**config.mk**
```make
export PLATFORM = ihp-sg13g2
export DESIGN_NAME = bitserial_subtractor
export DESIGN_NICKNAME = d
export VERILOG_FILES = /design/src/rtl/bitserial_subtractor.sv
export SDC_FILE = /design/constraint.sdc
export NUM_CORES = 1
export LEC_CHECK = 0
export BUFFER_PORTS_ARGS = -buffer_cell sg13g2_buf_2
export CAP_MARGIN = 20
export CORE_MARGIN = 24
export CORE_UTILIZATION = 47
export CTS_BUF_LIST = sg13g2_buf_4 sg13g2_buf_8 sg13g2_buf_16
export DETAILED_ROUTE_END_ITERATION = 7
export PLACE_DENSITY = 0.82
export SKIP_CTS_REPAIR_TIMING = 1
export SLEW_MARGIN = 20
export SYNTH_ARGS = -nofsm -noshare
export SYNTH_HDL_FRONTEND = slang
export SYNTH_SLANG_ARGS = --single-unit
```
**constraint.sdc**
```tcl
create_clock -name clk -period 1 [get_ports clk]
set_input_delay 0.05 -clock clk [delete_from_list [all_inputs] [get_ports clk]]
set_output_delay 0.05 -clock clk [all_outputs]
set_load 0.02 [all_outputs]
```
**src/rtl/bitserial_subtractor.sv**
```systemverilog
// ---------------------------------------------------------------------------
// bitserial_subtractor
//
// Purpose:
//   Computes diff = a - b - bin on WIDTH-bit unsigned operands, one bit per
//   clock, LSB first, by reusing a single full-subtractor cell.
//   Operands enter through a valid/ready input port and the result leaves
//   through a valid/ready output port.
//
// Ports:
//   clk        in   1      rising-edge clock
//   rst        in   1      asynchronous, active-high reset
//   in_valid   in   1      operand word valid
//   in_ready   out  1      block can accept an operand word (IDLE only)
//   a          in   WIDTH  minuend
//   b          in   WIDTH  subtrahend
//   bin        in   1      borrow in
//   out_valid  out  1      result valid (DONE only)
//   out_ready  in   1      consumer accepts the result
//   diff       out  WIDTH  a - b - bin, modulo 2^WIDTH
//   bout       out  1      final borrow out (a < b + bin, unsigned)
//   ovf        out  1      signed overflow of a - b, valid with out_valid
//                          (present only when BITSERIAL_SUB_OVF_EN is defined)
//
// Configuration macro:
//   BITSERIAL_SUB_OVF_EN - adds the ovf output and its flop.
//
// Handshake: a word transfers on a rising edge where valid and ready are both
//   high. valid, once raised, holds with its payload stable until that edge.
//   in_valid while in_ready is low is ignored and not buffered.
//
// Timing: the accept edge moves IDLE->RUN; RUN lasts WIDTH cycles (one bit
//   each); DONE follows, so out_valid is high in the (WIDTH+1)-th cycle after
//   the accept cycle. With out_ready held high an operation repeats every
//   WIDTH+2 cycles (no accept while in DONE).
// ---------------------------------------------------------------------------
module bitserial_subtractor #(
    parameter int WIDTH = 8
) (
    input  logic             clk,
    input  logic             rst,
    input  logic             in_valid,
    output logic             in_ready,
    input  logic [WIDTH-1:0] a,
    input  logic [WIDTH-1:0] b,
    input  logic             bin,
    output logic             out_valid,
    input  logic             out_ready,
    output logic [WIDTH-1:0] diff,
    output logic             bout
`ifdef BITSERIAL_SUB_OVF_EN
    ,
    output logic             ovf
`endif
);

    localparam int CNT_W = $clog2(WIDTH);
    localparam logic [CNT_W-1:0] LAST_BIT = CNT_W'(WIDTH - 1);

    typedef enum logic [1:0] {
        IDLE = 2'd0,
        RUN  = 2'd1,
        DONE = 2'd2
    } state_t;

    state_t             state_q, state_d;
    logic [WIDTH-1:0]   a_q, a_d;
    logic [WIDTH-1:0]   b_q, b_d;
    logic [WIDTH-1:0]   diff_q, diff_d;
    logic               br_q, br_d;
    logic [CNT_W-1:0]   cnt_q, cnt_d;

    // The one full-subtractor cell, always looking at the current LSBs.
    logic bit_diff;
    logic bit_borrow;

    assign bit_diff   = a_q[0] ^ b_q[0] ^ br_q;
    assign bit_borrow = (~a_q[0] & b_q[0]) | (~(a_q[0] ^ b_q[0]) & br_q);

`ifdef BITSERIAL_SUB_OVF_EN
    logic ovf_q, ovf_d;
`endif

    always_comb begin
        state_d   = state_q;
        a_d       = a_q;
        b_d       = b_q;
        diff_d    = diff_q;
        br_d      = br_q;
        cnt_d     = cnt_q;
        in_ready  = 1'b0;
        out_valid = 1'b0;
`ifdef BITSERIAL_SUB_OVF_EN
        ovf_d     = ovf_q;
`endif

        case (state_q)
            IDLE: begin
                in_ready = 1'b1;
                if (in_valid) begin
                    a_d     = a;
                    b_d     = b;
                    br_d    = bin;
                    cnt_d   = '0;
                    state_d = RUN;
                end
            end

            RUN: begin
                a_d    = a_q >> 1;
                b_d    = b_q >> 1;
                // Result bits enter at the MSB so that after WIDTH shifts the
                // first computed bit lands at bit 0.
                diff_d = {bit_diff, diff_q[WIDTH-1:1]};
                br_d   = bit_borrow;
                if (cnt_q == LAST_BIT) begin
`ifdef BITSERIAL_SUB_OVF_EN
                    // At the MSB step a_q[0]/b_q[0] are the operand MSBs and
                    // bit_diff is the result MSB; the borrow in plays no part.
                    ovf_d = (a_q[0] != b_q[0]) && (bit_diff != a_q[0]);
`endif
                    state_d = DONE;
                end else begin
                    cnt_d = cnt_q + CNT_W'(1);
                end
            end

            DONE: begin
                out_valid = 1'b1;
                if (out_ready) begin
                    state_d = IDLE;
                end
            end

            default: begin
                state_d = IDLE;
            end
        endcase
    end

    always_ff @(posedge clk or posedge rst) begin
        if (rst) begin
            state_q <= IDLE;
            a_q     <= '0;
            b_q     <= '0;
            diff_q  <= '0;
            br_q    <= 1'b0;
            cnt_q   <= '0;
        end else begin
            state_q <= state_d;
            a_q     <= a_d;
            b_q     <= b_d;
            diff_q  <= diff_d;
            br_q    <= br_d;
            cnt_q   <= cnt_d;
        end
    end

`ifdef BITSERIAL_SUB_OVF_EN
    always_ff @(posedge clk or posedge rst) begin
        if (rst) begin
            ovf_q <= 1'b0;
        end else begin
            ovf_q <= ovf_d;
        end
    end

    assign ovf = ovf_q;
`endif

    // After the last bit the borrow register holds the final borrow out and
    // nothing updates it again until the next accept.
    assign diff = diff_q;
    assign bout = br_q;

endmodule

```
* After elaboration in Yosys (flattened, before gate mapping)
Cells that the tools add are included.
** Storage, ports and cells
- Bits of input ports :: 21
- Bits in registers :: 30
- Output and inout bits :: 11
** Cells by class
- Equal/unequal tests :: 7
- Bitwise logic cells :: 7
- Reductions and logical operators :: 5
- Add/subtract/negate cells :: 1
- Mux-type cells :: 15
** Operators by type and width (count)
- $pmux 8 s2 :: 2
- $mux 8 :: 2
- $ne 2x2->1 const B :: 4
- $mux 2 :: 3
- $mux 3 :: 2
- $pmux 2 s3 :: 1
- $pmux 3 s2 :: 1
- $reduce_and 3->1 :: 2
- $add 3x1->3 const B :: 1
- $eq 3x3->1 const B :: 1
- $mux 1 :: 3
- $and 1x1->1 :: 2
- $eq 2x1->1 const B :: 1
- $eq 2x2->1 const B :: 1
- $logic_not 2->1 :: 1
- $not 1->1 :: 2
- $pmux 1 s2 :: 1
- $reduce_and 2->1 :: 1
- $reduce_bool 2->1 :: 1
- $xor 1x1->1 :: 2
- $or 1x1->1 :: 1

* Depth between registers and ports, before layout
Gate-level depths: netlist (run 1).
- Depth after elaboration :: 5
- Mapped depth :: 6
- Depth with buffers taken out :: 3

* Least setup slack after synthesis (run 1)
Ideal clock, no wire load.
- Kind :: reg2reg
- Start point :: register state_q[0]
- End point :: register a_q[0]
- Data required time :: 878 ps
- Path buffers :: 3
- Path slack :: 148 ps
- Arrival :: 730 ps
- Stages on the path, launching flop included :: 6
- Cell sequence :: dfrbpq_1 -> buf_8 -> o21ai_1 -> buf_8 -> buf_16 -> mux2_1
** Between the ends
- Longest elaborated chain between the ends :: 3
- Elaborated cells between the ends (all ways) :: 6
- Classes of those cells :: eq/ne: 2; mux: 1; reduce/logical: 3
** Ends and longest elaborated chain
- from (decl) :: RTL line 66 : state_t state_q, state_d;
- from (signal assigned) :: RTL line 150 : state_q <= state_d;
- $eq 2x1->1 or $logic_not 2->1 (tied branches) :: RTL line 97 : case (state_q)
- $reduce_bool 2->1 (no line) or $ne 2x2->1 (tied branches)
- $reduce_and 2->1 (no line)
- to (signal assigned) :: RTL line 144 : a_q <= '0;
- to (signal assigned) :: RTL line 151 : a_q <= a_d;
- to (decl) :: RTL line 67 : logic [WIDTH-1:0] a_q, a_d;
Parallel ways exist; a longest one is shown, timed or not.
A chain may end at the register's enable or synchronous reset.

* Final worst setup path (run 1)
- Start point :: register state_q[0]
- End point :: register b_q[1]
** Between the ends
- Longest elaborated chain between the ends :: 3
- Elaborated cells between the ends (all ways) :: 6
- Classes of those cells :: eq/ne: 2; mux: 1; reduce/logical: 3
** Ends and longest elaborated chain
- $eq 2x1->1 or $logic_not 2->1 (tied branches) :: RTL line 97
- $reduce_bool 2->1 (no line) or $ne 2x2->1 (tied branches)
- $reduce_and 2->1 (no line)
- to (signal assigned) :: RTL line 145 : b_q <= '0;
- to (signal assigned) :: RTL line 152 : b_q <= b_d;
- to (decl) :: RTL line 68 : logic [WIDTH-1:0] b_q, b_d;
Parallel ways exist; a longest one is shown, timed or not.

==> flow_metrics.env, run 1 <==
export IMPL_final_cell_area_um2=3050
export IMPL_core_region_area_um2=5450
export IMPL_fin_crit_ns=0.909
export IMPL_slew_headroom_pct=91.2
export IMPL_drt_initial_drc_count=40
export IMPL_ant_nets=0
export IMPL_yosysSeqAreaShare_pct=54.4
export IMPL_grt_pass1_vias=1082
export IMPL_power_mw=5.22
export IMPL_seq_power_share_pct=52.1
export IMPL_leakage_nw=171
export IMPL_dpl_cell_area_um2=2900
export IMPL_power_density_cell_area_nw_per_um2=1710
export IMPL_p_clk_share_pct=11.8
export IMPL_area_delta_synth_final_pct=12.8
export IMPL_syn_cell_area_um2=2700
export IMPL_final_cell_mix="buf_2, dfrbpq_1, mux2_1"
export IMPL_path_cells="o21ai_1 -> buf_2 -> mux2_1"
export IMPL_drt_wirelength_per_cell_um=27.7
export IMPL_taps=0
export IMPL_required_ns=1.10
export IMPL_start_util_pct=49.6
export IMPL_clk_root_buffer_cell="buf_4"
export IMPL_num_rows=19
export IMPL_tns_ns=0
export IMPL_die_y_um=124
export IMPL_io_buffers=31
export IMPL_cts_path_max_buffers=2
export IMPL_setup_viol=0
export IMPL_crit_slowest_cell="dfrbpq_1"
export IMPL_place_gp_congestion=0.500
export IMPL_synth_distinct_cells=23
export IMPL_grt_ovfl_total=0
export IMPL_boundaryPins=32
export IMPL_period_share_pct=90.9
export IMPL_ys_ff_latch=30
export IMPL_via_per_inst=5.98
export IMPL_fp_dieW_um=124
export IMPL_combPwrFrac_pct=36.1
export IMPL_drt_pass1_iter_count=4
export IMPL_setup_slack_ns=0.0913
export IMPL_grt_total_usage_pct=4.24
export IMPL_hpwl_um=3530
export IMPL_netlist_instances=114
export IMPL_grt_pass1_wl_um=7080
export IMPL_cts_tree="done"
export IMPL_syn_num_nets=135
export IMPL_final_common_cell="buf_2"
export IMPL_drt_total_wl_um=4460
export IMPL_clock_sinks=30
export IMPL_cts_made_buffers=9
export IMPL_net_switching_power_mw=1.28
export IMPL_startpoint_type="register"
export IMPL_hp_class="input pin to register"
export IMPL_clk_pin_slew_worst_paths_ns=0.04
export IMPL_drc=0
export IMPL_hold_violations=0
export IMPL_dp_slack_ns=0.0535
export IMPL_drive_gt1_share_pct=35.4
export IMPL_finClkSkew_ns=0.00423
export IMPL_end_kind="register"
export IMPL_ir_drop_mv=13.1
export IMPL_power_internal_mw=3.94
export IMPL_drv_fanout=0
export IMPL_vias=962
export IMPL_crit_path_max_incr_delay_ns=0.23
export IMPL_die_area_um2=15300
export IMPL_synth_area_per_cell_um2=23.7
export IMPL_final_util_pct=56.0
export IMPL_diodes=0
export IMPL_grt_max_degree=9
export IMPL_arrival_ns=1.00
export IMPL_rsz0062_at_grt="no"
export IMPL_antenna_found_initial=0
export IMPL_max_clock_freq_mhz=1100
export IMPL_yosysWarnings=1
export IMPL_tightestPinTransition_ns=0.220
export IMPL_final_max_slew_viol_count=0
export IMPL_finalNetCount=182
export IMPL_cts_max_level=3
export IMPL_status="finished clean"
export IMPL_clock_latency_ns=0.21
export IMPL_drv_cap=0
export IMPL_crit_fanout=8
export IMPL_path_class="register to register"
export IMPL_swShare_pct=24.5
[worst paths after layout]
path                       startpoint  depth (start not counted)  slack [ns]  endpoint
min in group asynchronous         rst                          2        0.11   diff[7]
hold reg to reg                b_q[7]                          2        0.31    b_q[7]
setup reg to reg           state_q[0]                          3        0.09    b_q[1]
max in group asynchronous         rst                          3        0.60   diff[1]
hold / removal                   b[7]                          3       0.005    b_q[7]
setup / recovery           state_q[0]                          3        0.09    b_q[1]
[power groups by stage]
stage | clock network, mW | logic (mW) | registers (mW)
final | 0.617 | 1.89 | 2.72
after global routing | 0.686 | 2.05 | 2.78
after CTS | 0.634 | 1.90 | 2.72
after detailed placement | 0 | 1.89 | 2.74
after global placement | 0 | 1.84 | 2.70
after floorplan | 0 | 1.68 | 2.74
[through the flow]
step / hold WS [ns] / cells
after floorplan: 0.147 / 114
after global placement: 0.222 / 150
after detailed placement: 0.230 / 150
after CTS: -0.00123 / 161
after global routing: 0.00623 / 161
final: 0.00504 / 161
[cell families after synthesis]
family	share of synthesized area, %
AO/OA/AOI/OAI	5.03
flip-flops	54.4
multiplexers	24.1
AND/OR/NAND/NOR	7.25
buffers and inverters	8.19
XOR/XNOR	1.07
[synth_stat cells]
library cell  instances  area (um2)
a21o_1                1        12.7
a21oi_1               5        45.4
a221oi_1              1        14.5
and3_1                1        12.7
buf_16                2        90.7
buf_2                 1        9.07
buf_8                 4        94.3
dfrbpq_1             30        1470
inv_1                 3        16.3
inv_4                 1        10.9
mux2_1               26         472
mux2_2                9         180
nand2_1               5        36.3
nand2b_1              3        27.2
nand2b_2              1        14.5
nand3_1               2        18.1
nor2_1                3        21.8
nor2b_1               4        36.3
nor3_1                2        18.1
nor4_1                1        10.9
o21ai_1               7        63.5
xnor2_1               1        14.5
xor2_1                1        14.5
[flip-flops by register name (all words and copies together), names as in the netlist]
signal   count
a_q          8
diff         8
b_q          8
bout         1
cnt_q        3
state_q      2
[layer usage]
metal | wire [um] | track usage (%) | vias up
Metal3 | 1740 | 6.04 | 6
Metal4 | 27 | 0 | 0
Metal5 | 0 | 0 | -
Metal1 | - | - | 515
Metal2 | 2690 | 11.6 | 441
[final cells by class]
cell class	instances	area [um2]
clock buffers	9	131
clock inverters	2	10.9
fillers	281	2400
inverters	4	27.2
multi-input cells	73	1010
flip-flops and latches	30	1470
repair buffers	43	397
[critical path: cells and delay by family (launching register included)]
family | cells | cell delay (ns)
mux | 1 | 0.18
buf+inv | 1 | 0.19
compound gates | 1 | 0.18
flops | 1 | 0.23
Note: power is estimated with default switching activity, not from simulation.
==> inputs of run 2 (changes only) <==
--- a/config.mk
+++ b/config.mk
@@ -6,12 +6,13 @@
 export NUM_CORES = 1
 export LEC_CHECK = 0
 export BUFFER_PORTS_ARGS = -buffer_cell sg13g2_buf_2
-export CAP_MARGIN = 20
 export CORE_MARGIN = 24
 export CORE_UTILIZATION = 47
 export CTS_BUF_LIST = sg13g2_buf_4 sg13g2_buf_8 sg13g2_buf_16
+export CTS_CLUSTER_SIZE = 6
 export DETAILED_ROUTE_END_ITERATION = 7
 export PLACE_DENSITY = 0.82
+export SETUP_SLACK_MARGIN = 0.1
 export SKIP_CTS_REPAIR_TIMING = 1
 export SLEW_MARGIN = 20
 export SYNTH_ARGS = -nofsm -noshare
==> flow_metrics.env, run 2 (synthesized netlist as in run 1, its figures left out) <==
export IMPL_diodes=0
export IMPL_instances_no_fill=166
export IMPL_cts_path_max_buffers=2
export IMPL_num_rows=19
export IMPL_vias=1010
export IMPL_crit_slowest_cell="dfrbpq_2"
export IMPL_finClkSkew_ns=0.00444
export IMPL_boundaryPins=32
export IMPL_top_layer="Metal4"
export IMPL_cts_max_level=3
export IMPL_arrival_ns=0.80
export IMPL_area_delta_synth_final_pct=15.0
export IMPL_regArea_um2=1470
export IMPL_startpoint_type="register"
export IMPL_ir_drop_mv=13.2
export IMPL_period_share_pct=85.4
export IMPL_status="finished clean"
export IMPL_ant_nets=0
export IMPL_cts_tree="done"
export IMPL_hp_class="input pin to register"
export IMPL_via_per_inst=6.08
export IMPL_final_common_cell="buf_2"
export IMPL_clk_root_buffer_cell="buf_4"
export IMPL_final_cell_mix="buf_2, dfrbpq_1, mux2_1"
export IMPL_fin_crit_ns=0.854
export IMPL_drt_pass1_iter_count=4
export IMPL_io_buffers=31
export IMPL_grt_total_usage_pct=4.24
export IMPL_final_max_slew_viol_count=0
export IMPL_clock_sinks=30
export IMPL_fp_dieW_um=124
export IMPL_clk_pin_slew_worst_paths_ns=0.04
export IMPL_finalNetCount=187
export IMPL_clock_latency_ns=0.21
export IMPL_place_gp_congestion=0.500
export IMPL_leakage_nw=168
export IMPL_drv_cap=0
export IMPL_whs_ns=0.00601
export IMPL_antenna_found_initial=0
export IMPL_final_util_pct=57.1
export IMPL_wl_metal4_um=25
export IMPL_grt_pass1_vias=1082
export IMPL_die_area_um2=15300
export IMPL_setup_viol=0
export IMPL_drt_metal2_wl_um=2840
export IMPL_tightestPinTransition_ns=0.223
export IMPL_tns_ns=0
export IMPL_cts_made_buffers=9
export IMPL_hold_violations=0
export IMPL_multi_input_area_um2=1010
export IMPL_drt_total_wl_um=4660
export IMPL_hpwl_um=3530
export IMPL_required_ns=0.95
export IMPL_end_kind="output port"
export IMPL_rsz0062_at_grt="yes"
export IMPL_dp_cells=150
export IMPL_power_density_cell_area_nw_per_um2=1720
export IMPL_drv_fanout=0
export IMPL_taps=0
export IMPL_max_clock_freq_mhz=1170
export IMPL_die_y_um=124
export IMPL_fillers=278
export IMPL_dpl_cell_area_um2=2900
export IMPL_drt_wirelength_per_cell_um=28.1
export IMPL_path_cells="buf_1 -> nor2_1 -> buf_2"
export IMPL_crit_path_max_incr_delay_ns=0.21
export IMPL_grt_ovfl_total=0
export IMPL_drc=0
export IMPL_start_util_pct=49.6
export IMPL_drt_initial_drc_count=49
export IMPL_core_region_area_um2=5450
export IMPL_metal3_length_um=1790
export IMPL_path_class="register to output port"
export IMPL_grt_max_degree=9
export IMPL_drive_gt1_share_pct=34.9
export IMPL_final_cell_area_um2=3110
export IMPL_grt_pass1_wl_um=7080
export IMPL_crit_fanout=5
export IMPL_slew_headroom_pct=91.1
==> run 2: critical path: cells and delay by family (launching register included) <==
| family | cells | cell delay (ns) |
|---|---|---|
| buf+inv | 2 | 0.25 |
| flops | 1 | 0.21 |
| simple gates | 1 | 0.13 |
==> run 2: cell type report <==
| class | instances | area share [%] |
|---|---|---|
| clock buffers | 9 | 4.20 |
| clock inverters | 2 | 0.350 |
| inverters | 4 | 0.876 |
| multi-input cells | 73 | 32.6 |
| flip-flops and latches | 30 | 47.4 |
| repair buffers | 48 | 14.6 |
==> run 2: power by group <==
part / internal (mW) / total [mW] / switching (mW)
Combinational: 1.22 / 2.00 / 0.774
Sequential: 2.45 / 2.72 / 0.262
Clock: 0.334 / 0.619 / 0.285
Total: 4.01 / 5.33 / 1.32
==> run 2: final timing paths <==
path,startpoint,end,slack [ns],cells after the start
min in group asynchronous,rst,diff[7],0.11,2
min reg2reg,a_q[7],a_q[7],0.32,2
min,b[7],b_q[7],0.006,3
max in group asynchronous,rst,diff[1],0.60,3
max reg2reg,state_q[0],a_q[0],0.15,5
max,state_q[1],in_ready,0.15,3
==> run 2: metrics by stage <==
| step | power, mW | setup slack, ns |
|---|---|---|
| 2_1_floorplan | 4.42 | 0.148 |
| 3_3_place_gp | 4.54 | 0.0693 |
| 3_5_place_dp | 4.62 | 0.0535 |
| 4_1_cts | 5.26 | 0.0408 |
| 5_1_grt | 5.62 | 0.0775 |
| 6_report | 5.33 | 0.146 |
==> run 2: metal layers <==
layer	track usage [%]	up-vias
Metal5	0	-
Metal4	0	0
Metal3	6.04	9
Metal2	11.6	476
Metal1	-	525
==> inputs of run 3 (changes only) <==
==> constraint.sdc (replaced) <==
create_clock -name clk -period 1 [get_ports clk]
set_input_delay 0.05 -clock clk [delete_from_list [all_inputs] [get_ports clk]]
set_output_delay 0.05 -clock clk [all_outputs]
set_load 0.1 [all_outputs]
==> flow_metrics.env, run 3 (synthesized netlist as in run 1, its figures left out) <==
export IMPL_status="finished clean"
export IMPL_crit_fanout=8
export IMPL_final_max_slew_viol_count=0
export IMPL_dp_cells=151
export IMPL_clk_root_buffer_cell="buf_4"
export IMPL_ant_nets=0
export IMPL_diodes=0
export IMPL_fp_dieW_um=124
export IMPL_grt_pass1_wl_um=6970
export IMPL_top_layer="Metal4"
export IMPL_clock_latency_ns=0.21
export IMPL_hpwl_um=3530
export IMPL_cts_tree="done"
export IMPL_rsz0062_at_grt="yes"
export IMPL_final_cell_area_um2=3140
export IMPL_multi_input_area_um2=1020
export IMPL_hold_violations=0
export IMPL_whs_ns=0.0193
export IMPL_max_clock_freq_mhz=1150
export IMPL_io_buffers=31
export IMPL_boundaryPins=32
export IMPL_period_share_pct=86.8
export IMPL_hp_class="input pin to register"
export IMPL_start_util_pct=49.6
export IMPL_grt_max_degree=9
export IMPL_via_per_inst=5.91
export IMPL_final_cell_mix="buf_2, dfrbpq_1, mux2_1"
export IMPL_tightestPinTransition_ns=0.232
export IMPL_finClkSkew_ns=0.00583
export IMPL_clk_pin_slew_worst_paths_ns=0.04
export IMPL_drt_total_wl_um=4610
export IMPL_drc=0
export IMPL_num_rows=19
export IMPL_place_gp_congestion=0.493
export IMPL_metal3_length_um=1790
export IMPL_startpoint_type="register"
export IMPL_fillers=289
export IMPL_instances_no_fill=168
export IMPL_antenna_found_initial=0
export IMPL_hold_start="b[7]"
export IMPL_end_kind="register"
export IMPL_wl_metal4_um=39
export IMPL_clock_sinks=30
export IMPL_core_region_area_um2=5450
export IMPL_fin_crit_ns=0.868
export IMPL_arrival_ns=0.96
export IMPL_regArea_um2=1480
export IMPL_slew_headroom_pct=90.8
export IMPL_startpoint="state_q[1]"
export IMPL_die_area_um2=15300
export IMPL_drt_pass1_iter_count=4
export IMPL_setup_viol=0
export IMPL_cts_made_buffers=9
export IMPL_grt_ovfl_total=0
export IMPL_crit_path_max_incr_delay_ns=0.22
export IMPL_vias=993
export IMPL_path_cells="nand2b_2 -> buf_4 -> mux2_2 -> mux2_1"
export IMPL_ir_drop_mv=13.4
export IMPL_tns_ns=0
export IMPL_required_ns=1.09
export IMPL_taps=0
export IMPL_crit_slowest_cell="dfrbpq_2"
export IMPL_cts_max_level=3
export IMPL_area_delta_synth_final_pct=16.0
export IMPL_dpl_cell_area_um2=2920
export IMPL_drt_initial_drc_count=58
export IMPL_power_density_cell_area_nw_per_um2=1880
export IMPL_drt_metal2_wl_um=2780
export IMPL_grt_pass1_vias=1054
export IMPL_final_common_cell="buf_2"
export IMPL_drv_fanout=0
export IMPL_leakage_nw=165
export IMPL_final_util_pct=57.6
export IMPL_die_y_um=124
export IMPL_drive_gt1_share_pct=38.1
export IMPL_finalNetCount=185
export IMPL_path_class="register to register"
export IMPL_grt_total_usage_pct=4.25
export IMPL_cts_path_max_buffers=2
export IMPL_timing_rr_start="state_q[1]"
export IMPL_drv_cap=0
export IMPL_drt_wirelength_per_cell_um=27.5
run 3: power by group:
| part | switching, mW | internal (mW) | total, mW |
|---|---|---|---|
| Combinational | 1.35 | 1.21 | 2.55 |
| Sequential | 0.262 | 2.46 | 2.72 |
| Clock | 0.293 | 0.347 | 0.639 |
run 3: critical path, delay by kind of cell (launching register included):
| family | cells | cell delay (ns) |
|---|---|---|
| flip-flops | 1 | 0.22 |
| AND/OR/NAND/NOR | 1 | 0.11 |
| buffers and inverters | 1 | 0.12 |
| multiplexers | 2 | 0.30 |
run 3: stage by stage:
stage	setup WS, ns	total power [mW]
floorplan	-0.0130	5.02
global placement	0.109	5.12
detailed placement	0.0887	5.20
CTS	0.0205	5.85
global route	0.0961	6.21
finish	0.132	5.91
run 3: cell type report:
cell class	instances	area share [%]
clock buffer	9	4.16
timing repair buffer	46	14.3
inverter	4	0.868
multi-input combinational	73	32.6
sequential	30	47.0
clock inverter	6	1.04
run 3: final timing paths:
| check | endpoint | slack [ns] | depth (start not counted) |
|---|---|---|---|
| worst min-delay path | b_q[7] | 0.02 | 3 |
| max in group asynchronous | a_q[4] | 0.57 | 3 |
| min in group asynchronous | b_q[6] | 0.12 | 2 |
| worst min register to register | b_q[7] | 0.31 | 2 |
| worst max-delay path | a_q[0] | 0.13 | 4 |
| worst max register to register | a_q[0] | 0.13 | 4 |
run 3: layer usage:
metal   up-vias  global-route usage, %
Metal5        -                      0
Metal4        0                      0
Metal3        6                   5.88
Metal2      462                   11.9
Metal1      525                      -
